==> src/rtl/vram_fetch.sv <==
// Read engine for video RAM port B. It streams COUNT bytes starting at BASE into a valid/ready byte stream.
// Reads are issued only against credit: FIFO occupancy plus reads in flight. This keeps RAM latency from overflowing the output FIFO.
module vram_fetch #(
   parameter int AW    = 15,
   parameter int DW    = 8,
   parameter int DEPTH = 4,
   parameter int LAT   = 2
) (
   input  logic          clk,
   input  logic          rst_n,
   input  logic          start,
   input  logic          abort,
   input  logic [AW-1:0] base_addr,
   input  logic [7:0]    count,
   output logic          busy,
   output logic          done,
   output logic [AW-1:0] ram_ad,
   output logic          ram_ce,
   output logic          ram_oce,
   input  logic [DW-1:0] ram_dout,
   output logic [DW-1:0] m_data,
   output logic          m_valid,
   input  logic          m_ready,
   output logic [1:0]    dbg_state
);

   localparam int PW = $clog2(DEPTH);
   localparam int CW = PW + 2;

   typedef enum logic [1:0] {
      S_IDLE  = 2'd0,
      S_RUN   = 2'd1,
      S_DRAIN = 2'd2
   } state_t;

   state_t           state_q, state_d;
   logic [AW-1:0]    base_q, base_d;
   logic [7:0]       count_q, count_d;
   logic [7:0]       issued_q, issued_d;
   logic [LAT-1:0]   pipe_q, pipe_d;
   logic [PW-1:0]    wr_ptr_q, wr_ptr_d;
   logic [PW-1:0]    rd_ptr_q, rd_ptr_d;
   logic [CW-1:0]    fcnt_q, fcnt_d;
   logic             done_q, done_d;
   logic [DW-1:0]    mem_q [DEPTH];
   logic [CW-1:0]    inflight;
   logic             fifo_wr, fifo_rd, credit_ok;

   // Stream handshake: a byte moves when m_valid & m_ready are both high at posedge.
   // m_valid never depends on m_ready, and m_data holds steady while m_valid is high and the byte has not been taken.
   always_comb begin
      inflight = '0;
      for (int i = 0; i < LAT; i++) inflight = inflight + CW'(pipe_q[i]);
   end

   assign credit_ok = (fcnt_q + inflight) < CW'(DEPTH);
   assign ram_ce    = (state_q == S_RUN) && credit_ok && !abort;
   assign ram_ad    = base_q + {{(AW-8){1'b0}}, issued_q};
   assign ram_oce   = 1'b1;
   assign fifo_wr   = pipe_q[LAT-1];
   assign m_valid   = (fcnt_q != '0);
   assign m_data    = mem_q[rd_ptr_q];
   assign fifo_rd   = m_valid && m_ready;
   assign busy      = (state_q != S_IDLE);
   assign done      = done_q;
   assign dbg_state = state_q;

   always_comb begin
      state_d  = state_q;
      base_d   = base_q;
      count_d  = count_q;
      issued_d = ram_ce ? issued_q + 8'd1 : issued_q;
      pipe_d   = (pipe_q << 1) | LAT'(ram_ce);
      wr_ptr_d = fifo_wr ? wr_ptr_q + PW'(1) : wr_ptr_q;
      rd_ptr_d = fifo_rd ? rd_ptr_q + PW'(1) : rd_ptr_q;
      fcnt_d   = fcnt_q + CW'(fifo_wr) - CW'(fifo_rd);
      done_d   = 1'b0;
      case (state_q)
         S_IDLE: begin
            if (start) begin
               if (count != 8'd0) begin
                  state_d  = S_RUN;
                  base_d   = base_addr;
                  count_d  = count;
                  issued_d = 8'd0;
               end else begin
                  done_d = 1'b1;
               end
            end
         end
         S_RUN: begin
            if (ram_ce && (issued_q == count_q - 8'd1)) state_d = S_DRAIN;
         end
         S_DRAIN: begin
            // Leave as the last byte is taken, so done lands one cycle after that transfer.
            if ((fcnt_d == '0) && (pipe_d == '0)) begin
               state_d = S_IDLE;
               done_d  = 1'b1;
            end
         end
         default: state_d = S_IDLE;
      endcase
      if (abort) begin
         state_d  = S_IDLE;
         pipe_d   = '0;
         wr_ptr_d = '0;
         rd_ptr_d = '0;
         fcnt_d   = '0;
         done_d   = 1'b0;
      end
   end

   always_ff @(posedge clk) begin
      if (!rst_n) begin
         state_q  <= S_IDLE;
         base_q   <= '0;
         count_q  <= '0;
         issued_q <= '0;
         pipe_q   <= '0;
         wr_ptr_q <= '0;
         rd_ptr_q <= '0;
         fcnt_q   <= '0;
         done_q   <= 1'b0;
      end else begin
         state_q  <= state_d;
         base_q   <= base_d;
         count_q  <= count_d;
         issued_q <= issued_d;
         pipe_q   <= pipe_d;
         wr_ptr_q <= wr_ptr_d;
         rd_ptr_q <= rd_ptr_d;
         fcnt_q   <= fcnt_d;
         done_q   <= done_d;
      end
   end

   always_ff @(posedge clk) begin
      if (fifo_wr) mem_q[wr_ptr_q] <= ram_dout;
   end

endmodule

==> config.mk <==
export PLATFORM = asap7
export DESIGN_NAME = vram_fetch
export DESIGN_NICKNAME = d
export VERILOG_FILES = /design/src/rtl/vram_fetch.sv
export SDC_FILE = /design/constraint.sdc
export NUM_CORES = 1
export LEC_CHECK = 0
export ABC_AREA = 1
export ABC_CLOCK_PERIOD_IN_PS = 310
export BUFFER_PORTS_ARGS = -buffer_cell BUFx4_ASAP7_75t_R
export CAP_MARGIN = 20
export CORE_ASPECT_RATIO = 1.2
export CORE_UTILIZATION = 45
export CORNER = BC
export CTS_BUF_LIST = BUFx4_ASAP7_75t_R BUFx8_ASAP7_75t_R
export CTS_CLUSTER_DIAMETER = 5
export CTS_CLUSTER_SIZE = 28
export DETAILED_ROUTE_END_ITERATION = 12
export HOLD_SLACK_MARGIN = 10.0
export PLACE_DENSITY_LB_ADDON = 0.05
export SLEW_MARGIN = 0
export SYNTH_ARGS = -nofsm -noshare
export SYNTH_HDL_FRONTEND = slang
export SYNTH_SLANG_ARGS = --single-unit
==> constraint.sdc <==
# times in ps, capacitances in fF
create_clock -name clk -period 310 [get_ports clk]
set_input_delay 31 -clock clk [delete_from_list [all_inputs] [get_ports clk]]
set_output_delay 31 -clock clk [all_outputs]
set_load 5 [all_outputs]
==> results of run 1 <==
registers in the layout, indices dropped and copies added, names as in the netlist, named ones only:
name and flops:
mem_q 32, base_q 15, count_q 8, issued_q 8
fcnt_q 4, dbg_state 2, pipe_q 2, rd_ptr_q 2
wr_ptr_q 2, done 1
logic make-up (layout without fill, tap and decap cells):
| logic type | after synthesis | after routing |
|---|---|---|
| buf+inv | 86 | 192 |
| other cells | 1 | 1 |
| fa+ha+maj | 5 | 5 |
| simple gates | 166 | 166 |
| flops | 78 | 78 |
| compound gates | 141 | 141 |
| xor+xnor | 27 | 27 |
repair_timing:
item                                   in CTS  in global routing
pin swaps                                   8                 13
hold buffers                               32                  8
setup endpoints to repair                   9                  7
setup buffers                               7                  4
cloned                                      0                  0
resized for setup                           4                 16
endpoints found under the hold margin      56                  8
Yosys cell counts, types with 7 or more instances:
library cell and n:
AO21x1 51, DFFHQNx1 78, AND2x2 8, NOR2x1 54, NAND2x1 62, OA21x2 53
XOR2x2 16, XNOR2x2 9, BUFx3 7, OA211x2 8, INVx1 52, AND3x1 11
OAI21x1 13, AOI21x1 14, BUFx2 15
stage by stage:
stage	cell area [µm²]	util (%)	TNS, ps	hold WS, ps
after detailed placement	70.4	51.4	0	42.4
after global routing	76.4	55.7	-33.7	10.1
final	76.4	55.7	0	13.0
after CTS	75.0	54.7	0	10.9
after floorplan	63.4	-	0	34.6
after global placement	70.4	51.4	0	42.2
layout make-up:
class                   instances  share of cell area, %
inverters                      58                   3.49
repair buffers                118                   14.5
flip-flops and latches         78                   29.8
well taps                      94                   3.59
tie cells                       1                 0.0573
clock buffers                   9                   1.20
clock inverters                 7                  0.782
multi-input cells             339                   46.6
worst max path at each step:
stage / from / end / slack [ps]
final: issued_q[0] / ram_ad[11] / 4
after global routing: issued_q[0] / ram_ad[12] / -10
after CTS: issued_q[1] / ram_ad[13] / 0.2
after detailed placement: issued_q[1] / ram_ad[14] / 25
after global placement: issued_q[1] / ram_ad[14] / 28
after floorplan: issued_q[1] / ram_ad[14] / 52
worst min-delay path, delay by kind of cell:
kind	cells	cell delay [ps]
buf+inv	2	27
compound gates	1	16
layer usage:
metal / track usage [%] / up-vias / share of wire (%)
M5: 2.89 / 0 / 3.4
M4: 2.84 / 43 / 5.8
M3: 16.6 / 123 / 53
M1: - / 1809 / -
M2: 14.6 / 2329 / 38
M6: 0 / 0 / 0
M7: 0 / - / 0
power groups by stage:
stage | logic, mW | registers (mW) | clock network, mW
2_1_floorplan | 0.183 | 0.433 | 0
3_3_place_gp | 0.236 | 0.437 | 0
3_5_place_dp | 0.236 | 0.437 | 0
4_1_cts | 0.247 | 0.422 | 0.239
5_1_grt | 0.261 | 0.423 | 0.249
6_report | 0.250 | 0.421 | 0.236
==> results.json, run 1 <==
{
  "tightest_slew_ps": 118,
  "final_cell_mix": "DFFHQNx1 (77), BUFx4 (65), NAND2x1 (62)",
  "final_layout_size_suffix_gt1_share_pct": 41.5,
  "vias": 4304,
  "worst_r2r_path_depth": 12,
  "area_delta_synth_final_pct": 20.6,
  "cpPeakStageDelay_ps": 43,
  "seq_area_frac_synth_pct": 35.9,
  "detail_route.wl_per_cell_um": 1.68,
  "synthArstFlopShare_pct": 0,
  "post-place-ws_ps": 24.9,
  "initial_core_util_pct": 46.2,
  "wl_um": 1180,
  "clock_power_share_pct": 26.0,
  "rows": 47,
  "worst-setup-path-type": "reg -> out",
  "path_cells": "NOR2x1 -> FAx1 -> BUFx3 -> AOI21x1 -> INVx1 -> AOI21x1 -> AOI21x1 -> OAI21x1 -> NAND2x2 -> NOR2x2 -> XOR2x1 -> BUFx6f",
  "worstSkewPairLatency_ps": 48,
  "r2r-start": "fcnt_q[2]",
  "m4_length_um": 68,
  "seq_area_um2": 22.8,
  "timing.rr.end": "dbg_state[1]",
  "synthSimpleGateAreaFrac_pct": 25.2,
  "first_pass_iters": 3,
  "grt_first_pass_wirelength_um": 1900,
  "cpMostUsedCell": "AOI21x1",
  "io_buffers": 64,
  "grt_max_degree": 33,
  "peakVddDrop_uv": 5080,
  "min_from": "base_addr[13]",
  "drc": 0,
  "design.die.area_um2": 192,
  "gp_congestion": 0.527,
  "syn_area_um2": 63.4,
  "netlist.area_leader.share_pct": 35.9,
  "p_sw_share_pct": 31.9,
  "cts_buffer_depth": 2,
  "synth_seq_cells": 78,
  "ff2ff_setup_slack_ps": 54,
  "finalCriticalPeriod_ps": 306,
  "final_antenna_net_count": 0,
  "finalNonFillerCells": 704,
  "synthTopCellsByArea": "DFFHQNx1 (36%), NAND2x1 (8.6%), OA21x2 (8.5%)",
  "initialDrtViolationCount": 64,
  "synth_top_area_cell": "DFFHQNx1",
  "fillers": 752,
  "rsz0062_at_grt": "true",
  "maxSlewViolCount": 0,
  "slew_headroom_pct": 63.2,
  "synth_ff_type": "DFFHQNx1",
  "synthAdderAreaFrac_pct": 1.38,
  "cp.depth": 12,
  "core-area_um2": 137,
  "hold_path_end": "base_q[13]",
  "via_per_inst": 6.11,
  "wl_m2_um": 449,
  "critPathMaxFanout": 4,
  "dp_hpwl_um": 851,
  "fp.dieW_um": 12.8,
  "grt_util_all_layers_pct": 7.64,
  "total_power_mw": 0.908,
  "cts_tree": "done",
  "chipHeight_um": 15.0,
  "yosys_warnings": 1,
  "cp_top_family": "simple AND/OR/NAND/NOR gates",
  "synthCells": 504,
  "grt_remaining_overflow": 0,
  "fmax_mhz": 3260,
  "syn_nets": 543,
  "sequentialPowerShare_pct": 46.4,
  "leakagePower_nw": 49.5,
  "setup_ws_ps": 3.68,
  "required_ps": 279,
  "synth_comb_area_leader": "simple AND/OR/NAND/NOR gates",
  "mostFrequentLayoutCell": "DFFHQNx1",
  "ios": 66,
  "multi_input_area_um2": 35.6,
  "min_period_over_period_pct": 98.8,
  "nNetsFinal": 644,
  "finalSetupViolations": 0,
  "clock_sinks": 78,
  "synth_compound_area_share_pct": 22.4,
  "num_antenna_cells": 0,
  "synth-xor-area-share_pct": 6.88,
  "hold_violations": 0,
  "combPwrFrac_pct": 27.6,
  "syn-mean-instance-area_um2": 0.126,
  "grt_pass1_vias": 4283,
  "wl_m3_um": 621,
  "start_kind": "flip-flop",
  "h-tree-depth": 3,
  "cp.buffers_inverters": 3,
  "cap_violations": 0,
  "endpoint_kind": "primary output",
  "status": "finished, final reports clean",
  "min_path_type": "in -> reg",
  "root_buffer": "BUFx4",
  "numCtsBuffers": 9,
  "min_path_cells": 3,
  "cp_data_arrival_time_ps": 275,
  "p_per_area_mw_per_mm2": 11900,
  "yosysUniqueCellTypes": 36,
  "cp_slowest_cell": "DFFHQNx1",
  "power.switching_mw": 0.290,
  "p_int_mw": 0.618,
  "skew_ps": 3.03,
  "cts.clk_slew.worst_paths_ps": 20,
  "dpl.cell_count": 637
}
No activity file was read; power rests on OpenSTA's default activity.
==> run 2: changes to the inputs <==
--- a/config.mk
+++ b/config.mk
@@ -17,7 +17,7 @@
 export CTS_CLUSTER_SIZE = 28
 export DETAILED_ROUTE_END_ITERATION = 12
 export HOLD_SLACK_MARGIN = 10.0
-export PLACE_DENSITY_LB_ADDON = 0.05
+export PLACE_DENSITY = 0.69
 export SLEW_MARGIN = 0
 export SYNTH_ARGS = -nofsm -noshare
 export SYNTH_HDL_FRONTEND = slang
==> run 2 against run 1 <==
Effect of this change: first-iteration DRC count is 41% lower; clock skew rose by 0.13 ps; sequential share of layout area rose by 0.097 points; sequential cell count stayed put; combinational power barely moved; final area down 0.32%; register-to-register slack hardly changed; setup slack better by 1.4 ps; critical path type unchanged; highest routed layer unchanged.
==> results.json, run 2 (synthesis results as in run 1) <==
{
  "holdWs_ps": 12.3,
  "rows": 47,
  "num_antenna_cells": 0,
  "largest-register": "mem_q",
  "final_layout_size_suffix_gt1_share_pct": 41.1,
  "clock_sinks": 78,
  "cpMostUsedCell": "AOI21x1",
  "final_cell_area_um2": 76.2,
  "placed_cell_area_um2": 70.4,
  "peakVddDrop_uv": 4660,
  "ff2ff_setup_slack_ps": 54,
  "post-place-ws_ps": 23.0,
  "cts_tree": "done",
  "status": "finished, final reports clean",
  "dp_hpwl_um": 822,
  "chipHeight_um": 15.0,
  "numCtsBuffers": 9,
  "critPathMaxFanout": 4,
  "worstSkewPairLatency_ps": 48,
  "detail_route.wl_per_cell_um": 1.61,
  "finalNonFillerCells": 702,
  "fmax_mhz": 3280,
  "cp_data_arrival_time_ps": 274,
  "hold_path_end": "base_q[12]",
  "grt_pass1_vias": 4252,
  "slew_headroom_pct": 63.1,
  "worst_r2r_path_depth": 12,
  "path_cells": "NOR2x1 -> FAx1 -> BUFx3 -> AOI21x1 -> INVx1 -> AOI21x1 -> AOI21x1 -> OAI21x1 -> NAND2x2 -> NOR2x1 -> AOI21x1 -> NOR2x1 -> BUFx4f",
  "cpPeakStageDelay_ps": 44,
  "final_cell_mix": "DFFHQNx1 (77), BUFx4 (67), NAND2x1 (62)",
  "largest_reg_flops": 32,
  "h-tree-depth": 3,
  "min_period_over_period_pct": 98.3,
  "cts_buffer_depth": 2,
  "tightest_slew_ps": 118,
  "root_buffer": "BUFx4",
  "initialDrtViolationCount": 38,
  "p_per_area_mw_per_mm2": 12000,
  "via_per_inst": 6.18,
  "gp_congestion": 0.517,
  "cts.clk_slew.worst_paths_ps": 20,
  "min_path_cells": 3,
  "grt_max_degree": 33,
  "endpoint_kind": "primary output",
  "design.die.area_um2": 192,
  "required_ps": 279,
  "grt_remaining_overflow": 0,
  "maxSlewViolCount": 0,
  "skew_ps": 3.16,
  "grt_first_pass_wirelength_um": 1860,
  "final_antenna_net_count": 0,
  "startpoint": "issued_q[0]",
  "rsz0062_at_grt": "true",
  "hold_violations": 0,
  "timing.rr.end": "dbg_state[1]",
  "mostFrequentLayoutCell": "DFFHQNx1",
  "cap_violations": 0,
  "core-area_um2": 137,
  "area_delta_synth_final_pct": 20.2,
  "largestRegisters": "mem_q: 32 flops, base_q: 15 flops",
  "io_buffers": 64,
  "cp_slowest_cell": "DFFHQNx1",
  "vias": 4338,
  "wl_um": 1130,
  "worst-setup-path-type": "reg -> out",
  "min_path_type": "in -> reg",
  "r2r-start": "fcnt_q[2]",
  "dpl.cell_count": 637,
  "total_power_mw": 0.918,
  "ios": 66,
  "first_pass_iters": 3,
  "fp.dieW_um": 12.8,
  "finalSetupViolations": 0,
  "leakagePower_nw": 49.3,
  "min_from": "base_addr[12]",
  "start_kind": "flip-flop",
  "finalCriticalPeriod_ps": 305,
  "grt_util_all_layers_pct": 7.30,
  "nNetsFinal": 642,
  "fillers": 731,
  "drc": 0,
  "setup_ws_ps": 5.12,
  "initial_core_util_pct": 46.2
}
## run 2: timing repair
item / 4_1_cts / 5_1_grt
hold buffers: 32 / 6
setup buffers: 7 / 4
endpoints found under the setup margin: 9 / 6
endpoints found under the hold margin: 56 / 6
gates resized for setup: 5 / 7
pin swaps: 9 / 3
## run 2: layout make-up
class                      instances  area [µm²]  area share, %
tie                                1      0.0437         0.0574
multi-input combinational        339        35.6           46.7
clock buffer                      10        1.09           1.44
clock inverter                     6       0.554          0.728
inverter                          58        2.67           3.50
tap                               94        2.74           3.60
timing repair buffer             116        10.7           14.1
sequential                        78        22.8           29.9
## run 2: worst max-delay path by stage
stage,to,slack [ps],cells past startpoint
after floorplan,ram_ad[14],52,11
after global placement,ram_ad[14],29,12
after detailed placement,ram_ad[14],23,12
after CTS,ram_ad[11],0.3,12
after global routing,ram_ad[14],-8,13
final,ram_ad[14],5,13
## run 2: critical path: cells and delay by family, from the launching register on
family,cells,cell delay (ps)
AOI/OAI and AO/OA,5,56
DFF,1,44
and+or+nand+nor,4,58
adders and majority gates,1,21
buffers and inverters,3,44
## run 2: per-layer routing
metal,track usage (%),up-vias,wire length (µm),share of wire (%)
M3,15.8,154,598,53
M1,-,1805,-,-
M5,1.98,0,30,2.7
M6,0,0,0,0
M7,0,-,0,0
M2,14.6,2346,416,37
M4,2.95,33,81,7.2
## run 2: metrics by stage
step                setup TNS [ps]  utilization [%]
CTS                              0             54.9
global route                 -20.6             55.6
detailed placement               0             51.4
floorplan                        0                -
finish                           0             55.6
global placement                 0             51.4
## run 2: where the power goes
part           internal, mW  leakage (nW)  total (mW)  switching, mW
combinational         0.129          35.3       0.248          0.119
sequential            0.404          12.8       0.422         0.0180
clock                0.0977          1.26       0.248          0.151
total                 0.630          49.3       0.918          0.287
==> run 3: changes to the inputs <==
--- a/config.mk
+++ b/config.mk
@@ -6,7 +6,7 @@
 export NUM_CORES = 1
 export LEC_CHECK = 0
 export ABC_AREA = 1
-export ABC_CLOCK_PERIOD_IN_PS = 310
+export ABC_CLOCK_PERIOD_IN_PS = 285
 export BUFFER_PORTS_ARGS = -buffer_cell BUFx4_ASAP7_75t_R
 export CAP_MARGIN = 20
 export CORE_ASPECT_RATIO = 1.2
==> constraint.sdc (replaced) <==
# times in ps, capacitances in fF
create_clock -name clk -period 285 [get_ports clk]
set_input_delay 28.5 -clock clk [delete_from_list [all_inputs] [get_ports clk]]
set_output_delay 28.5 -clock clk [all_outputs]
set_load 5 [all_outputs]
==> run 3 against run 2 <==
Effect of this change: via count decreased by 0.35%; total power increased by 9.1%; largest power group unchanged; first-iteration DRC count increased by 11%; the flow now finishes with violations (setup timing); critical path depth decreased by 1; combinational power increased by 12%; sequential power increased by 8.5%.
==> results.json, run 3 (synthesis results as in run 1) <==
{
  "worstSkewPairLatency_ps": 48,
  "p_per_area_mw_per_mm2": 12800,
  "cts_buffer_depth": 2,
  "final_antenna_net_count": 0,
  "area_delta_synth_final_pct": 23.2,
  "clock_sinks": 78,
  "leakagePower_nw": 50.9,
  "finalCriticalPeriod_ps": 301,
  "via_per_inst": 6.00,
  "mostFrequentLayoutCell": "DFFHQNx1",
  "initialDrtViolationCount": 42,
  "tightest_slew_ps": 115,
  "first_pass_iters": 3,
  "hold_violations": 0,
  "vias": 4323,
  "dp_hpwl_um": 834,
  "rsz0062_at_grt": "true",
  "initial_core_util_pct": 46.2,
  "setup_ws_ps": -16.1,
  "fmax_mhz": 3320,
  "total_power_mw": 1.00,
  "grt_first_pass_wirelength_um": 1880,
  "worst-setup-path-type": "reg -> out",
  "grt_util_all_layers_pct": 7.37,
  "numCtsBuffers": 9,
  "finalSetupViolations": 8,
  "fillers": 684,
  "root_buffer": "BUFx4",
  "fp.dieW_um": 12.8,
  "grt_max_degree": 27,
  "required_ps": 257,
  "maxSlewViolCount": 0,
  "cts_tree": "done",
  "peakVddDrop_uv": 5370,
  "io_buffers": 64,
  "skew_ps": 3.02,
  "rows": 47,
  "largest_reg_flops": 32,
  "endpoint_kind": "primary output",
  "status": "finished with violations",
  "critPathMaxFanout": 4,
  "drc": 0,
  "h-tree-depth": 3,
  "utilization_pct": 57.0,
  "ios": 66,
  "nNetsFinal": 660,
  "gp_congestion": 0.504,
  "violations": "setup timing",
  "grt_pass1_vias": 4318,
  "wl_um": 1120,
  "final_cell_mix": "DFFHQNx1 (78), BUFx4 (63), NAND2x1 (62)",
  "cts.clk_slew.worst_paths_ps": 20,
  "num_antenna_cells": 0,
  "cp_data_arrival_time_ps": 273,
  "core-area_um2": 137,
  "min_period_over_period_pct": 106,
  "largest-register": "mem_q",
  "detail_route.wl_per_cell_um": 1.55,
  "min_path_type": "in -> reg",
  "cap_violations": 0,
  "slew_headroom_pct": 64.1,
  "design.die.area_um2": 192,
  "grt_remaining_overflow": 0,
  "chipHeight_um": 15.0,
  "start_kind": "flip-flop",
  "final_layout_size_suffix_gt1_share_pct": 42.8,
  "largestRegisters": "mem_q: 32 flops, base_q: 15 flops"
}
==> run 3: cell types whose count changed in the layout (fill, tap and decap cells not counted), moves of 2 or more <==
cell | previous run | this run
BUFx2 | 38 | 50
BUFx6f | 3 | 11
BUFx3 | 13 | 19
BUFx4 | 67 | 63
BUFx4f | 4 | 0
INVx3 | 4 | 1
INVx2 | 5 | 7
INVx4 | 1 | 3
==> run 3: area by class of cell <==
type | instances | area (µm²) | area share (%)
multi-input combinational | 339 | 35.6 | 45.6
sequential | 78 | 22.7 | 29.1
timing repair buffer | 134 | 12.4 | 15.9
tap | 94 | 2.74 | 3.51
inverter | 58 | 2.65 | 3.40
clock buffer | 10 | 1.09 | 1.40
clock inverter | 6 | 0.744 | 0.953
tie | 1 | 0.0437 | 0.0560
==> run 3: timing repair <==
action	in CTS	in global routing
gates cloned	0	0
setup buffers	10	3
endpoints found under the setup margin	9	9
pin swaps	16	7
hold buffers	42	8
resized for setup	21	2
hold endpoints to repair	56	11
==> run 3: final timing paths <==
path	from	to	slack [ps]	cells after the start
setup / recovery	base_q[0]	ram_ad[11]	-16	12
hold / removal	ram_dout[0]	mem_q[2][0]	12	3
setup reg to reg	fcnt_q[2]	dbg_state[1]	31	12
hold reg to reg	pipe_q[0]	pipe_q[1]	40	1
==> run 3: report_power, final <==
group / internal (mW) / leakage, nW / switching, mW / total [mW]
clock network: 0.105 / 1.24 / 0.160 / 0.265
registers: 0.439 / 12.7 / 0.0194 / 0.458
logic: 0.146 / 37.0 / 0.131 / 0.277
total: 0.690 / 50.9 / 0.311 / 1.00
==> run 3: per-layer routing <==
metal / global-route usage, % / vias up / routed length (µm)
M7: 0 / - / 0
M6: 0 / 0 / 0
M5: 2.02 / 0 / 28
M4: 3.03 / 29 / 91
M3: 15.7 / 162 / 579
M2: 14.9 / 2291 / 419
M1: - / 1841 / -
==> run 3: stage by stage <==
step / setup slack [ps] / area (µm²) / setup TNS, ps / cells / hold slack (ps)
after floorplan: 29.7 / 63.4 / 0 / 504 / 32.1
after global placement: 20.4 / 70.9 / 0 / 642 / 42.7
after detailed placement: 16.3 / 70.9 / 0 / 642 / 42.8
after CTS: -18.3 / 77.3 / -97.1 / 710 / 10.1
after global routing: -29.3 / 78.1 / -196 / 720 / 10.2
final: -16.1 / 78.1 / -82.8 / 720 / 11.9
==> run 3: critical path: stages, from the launching register on <==
cell      delay, ps
DFFHQNx1         43
NOR2x1           14
FAx1             21
BUFx3            18
AOI21x1           6
INVx1            10
AOI21x1          10
AOI21x1          13
OAI21x1          15
NAND2x2          18
NOR2x2           17
XOR2x1           22
BUFx6f           16
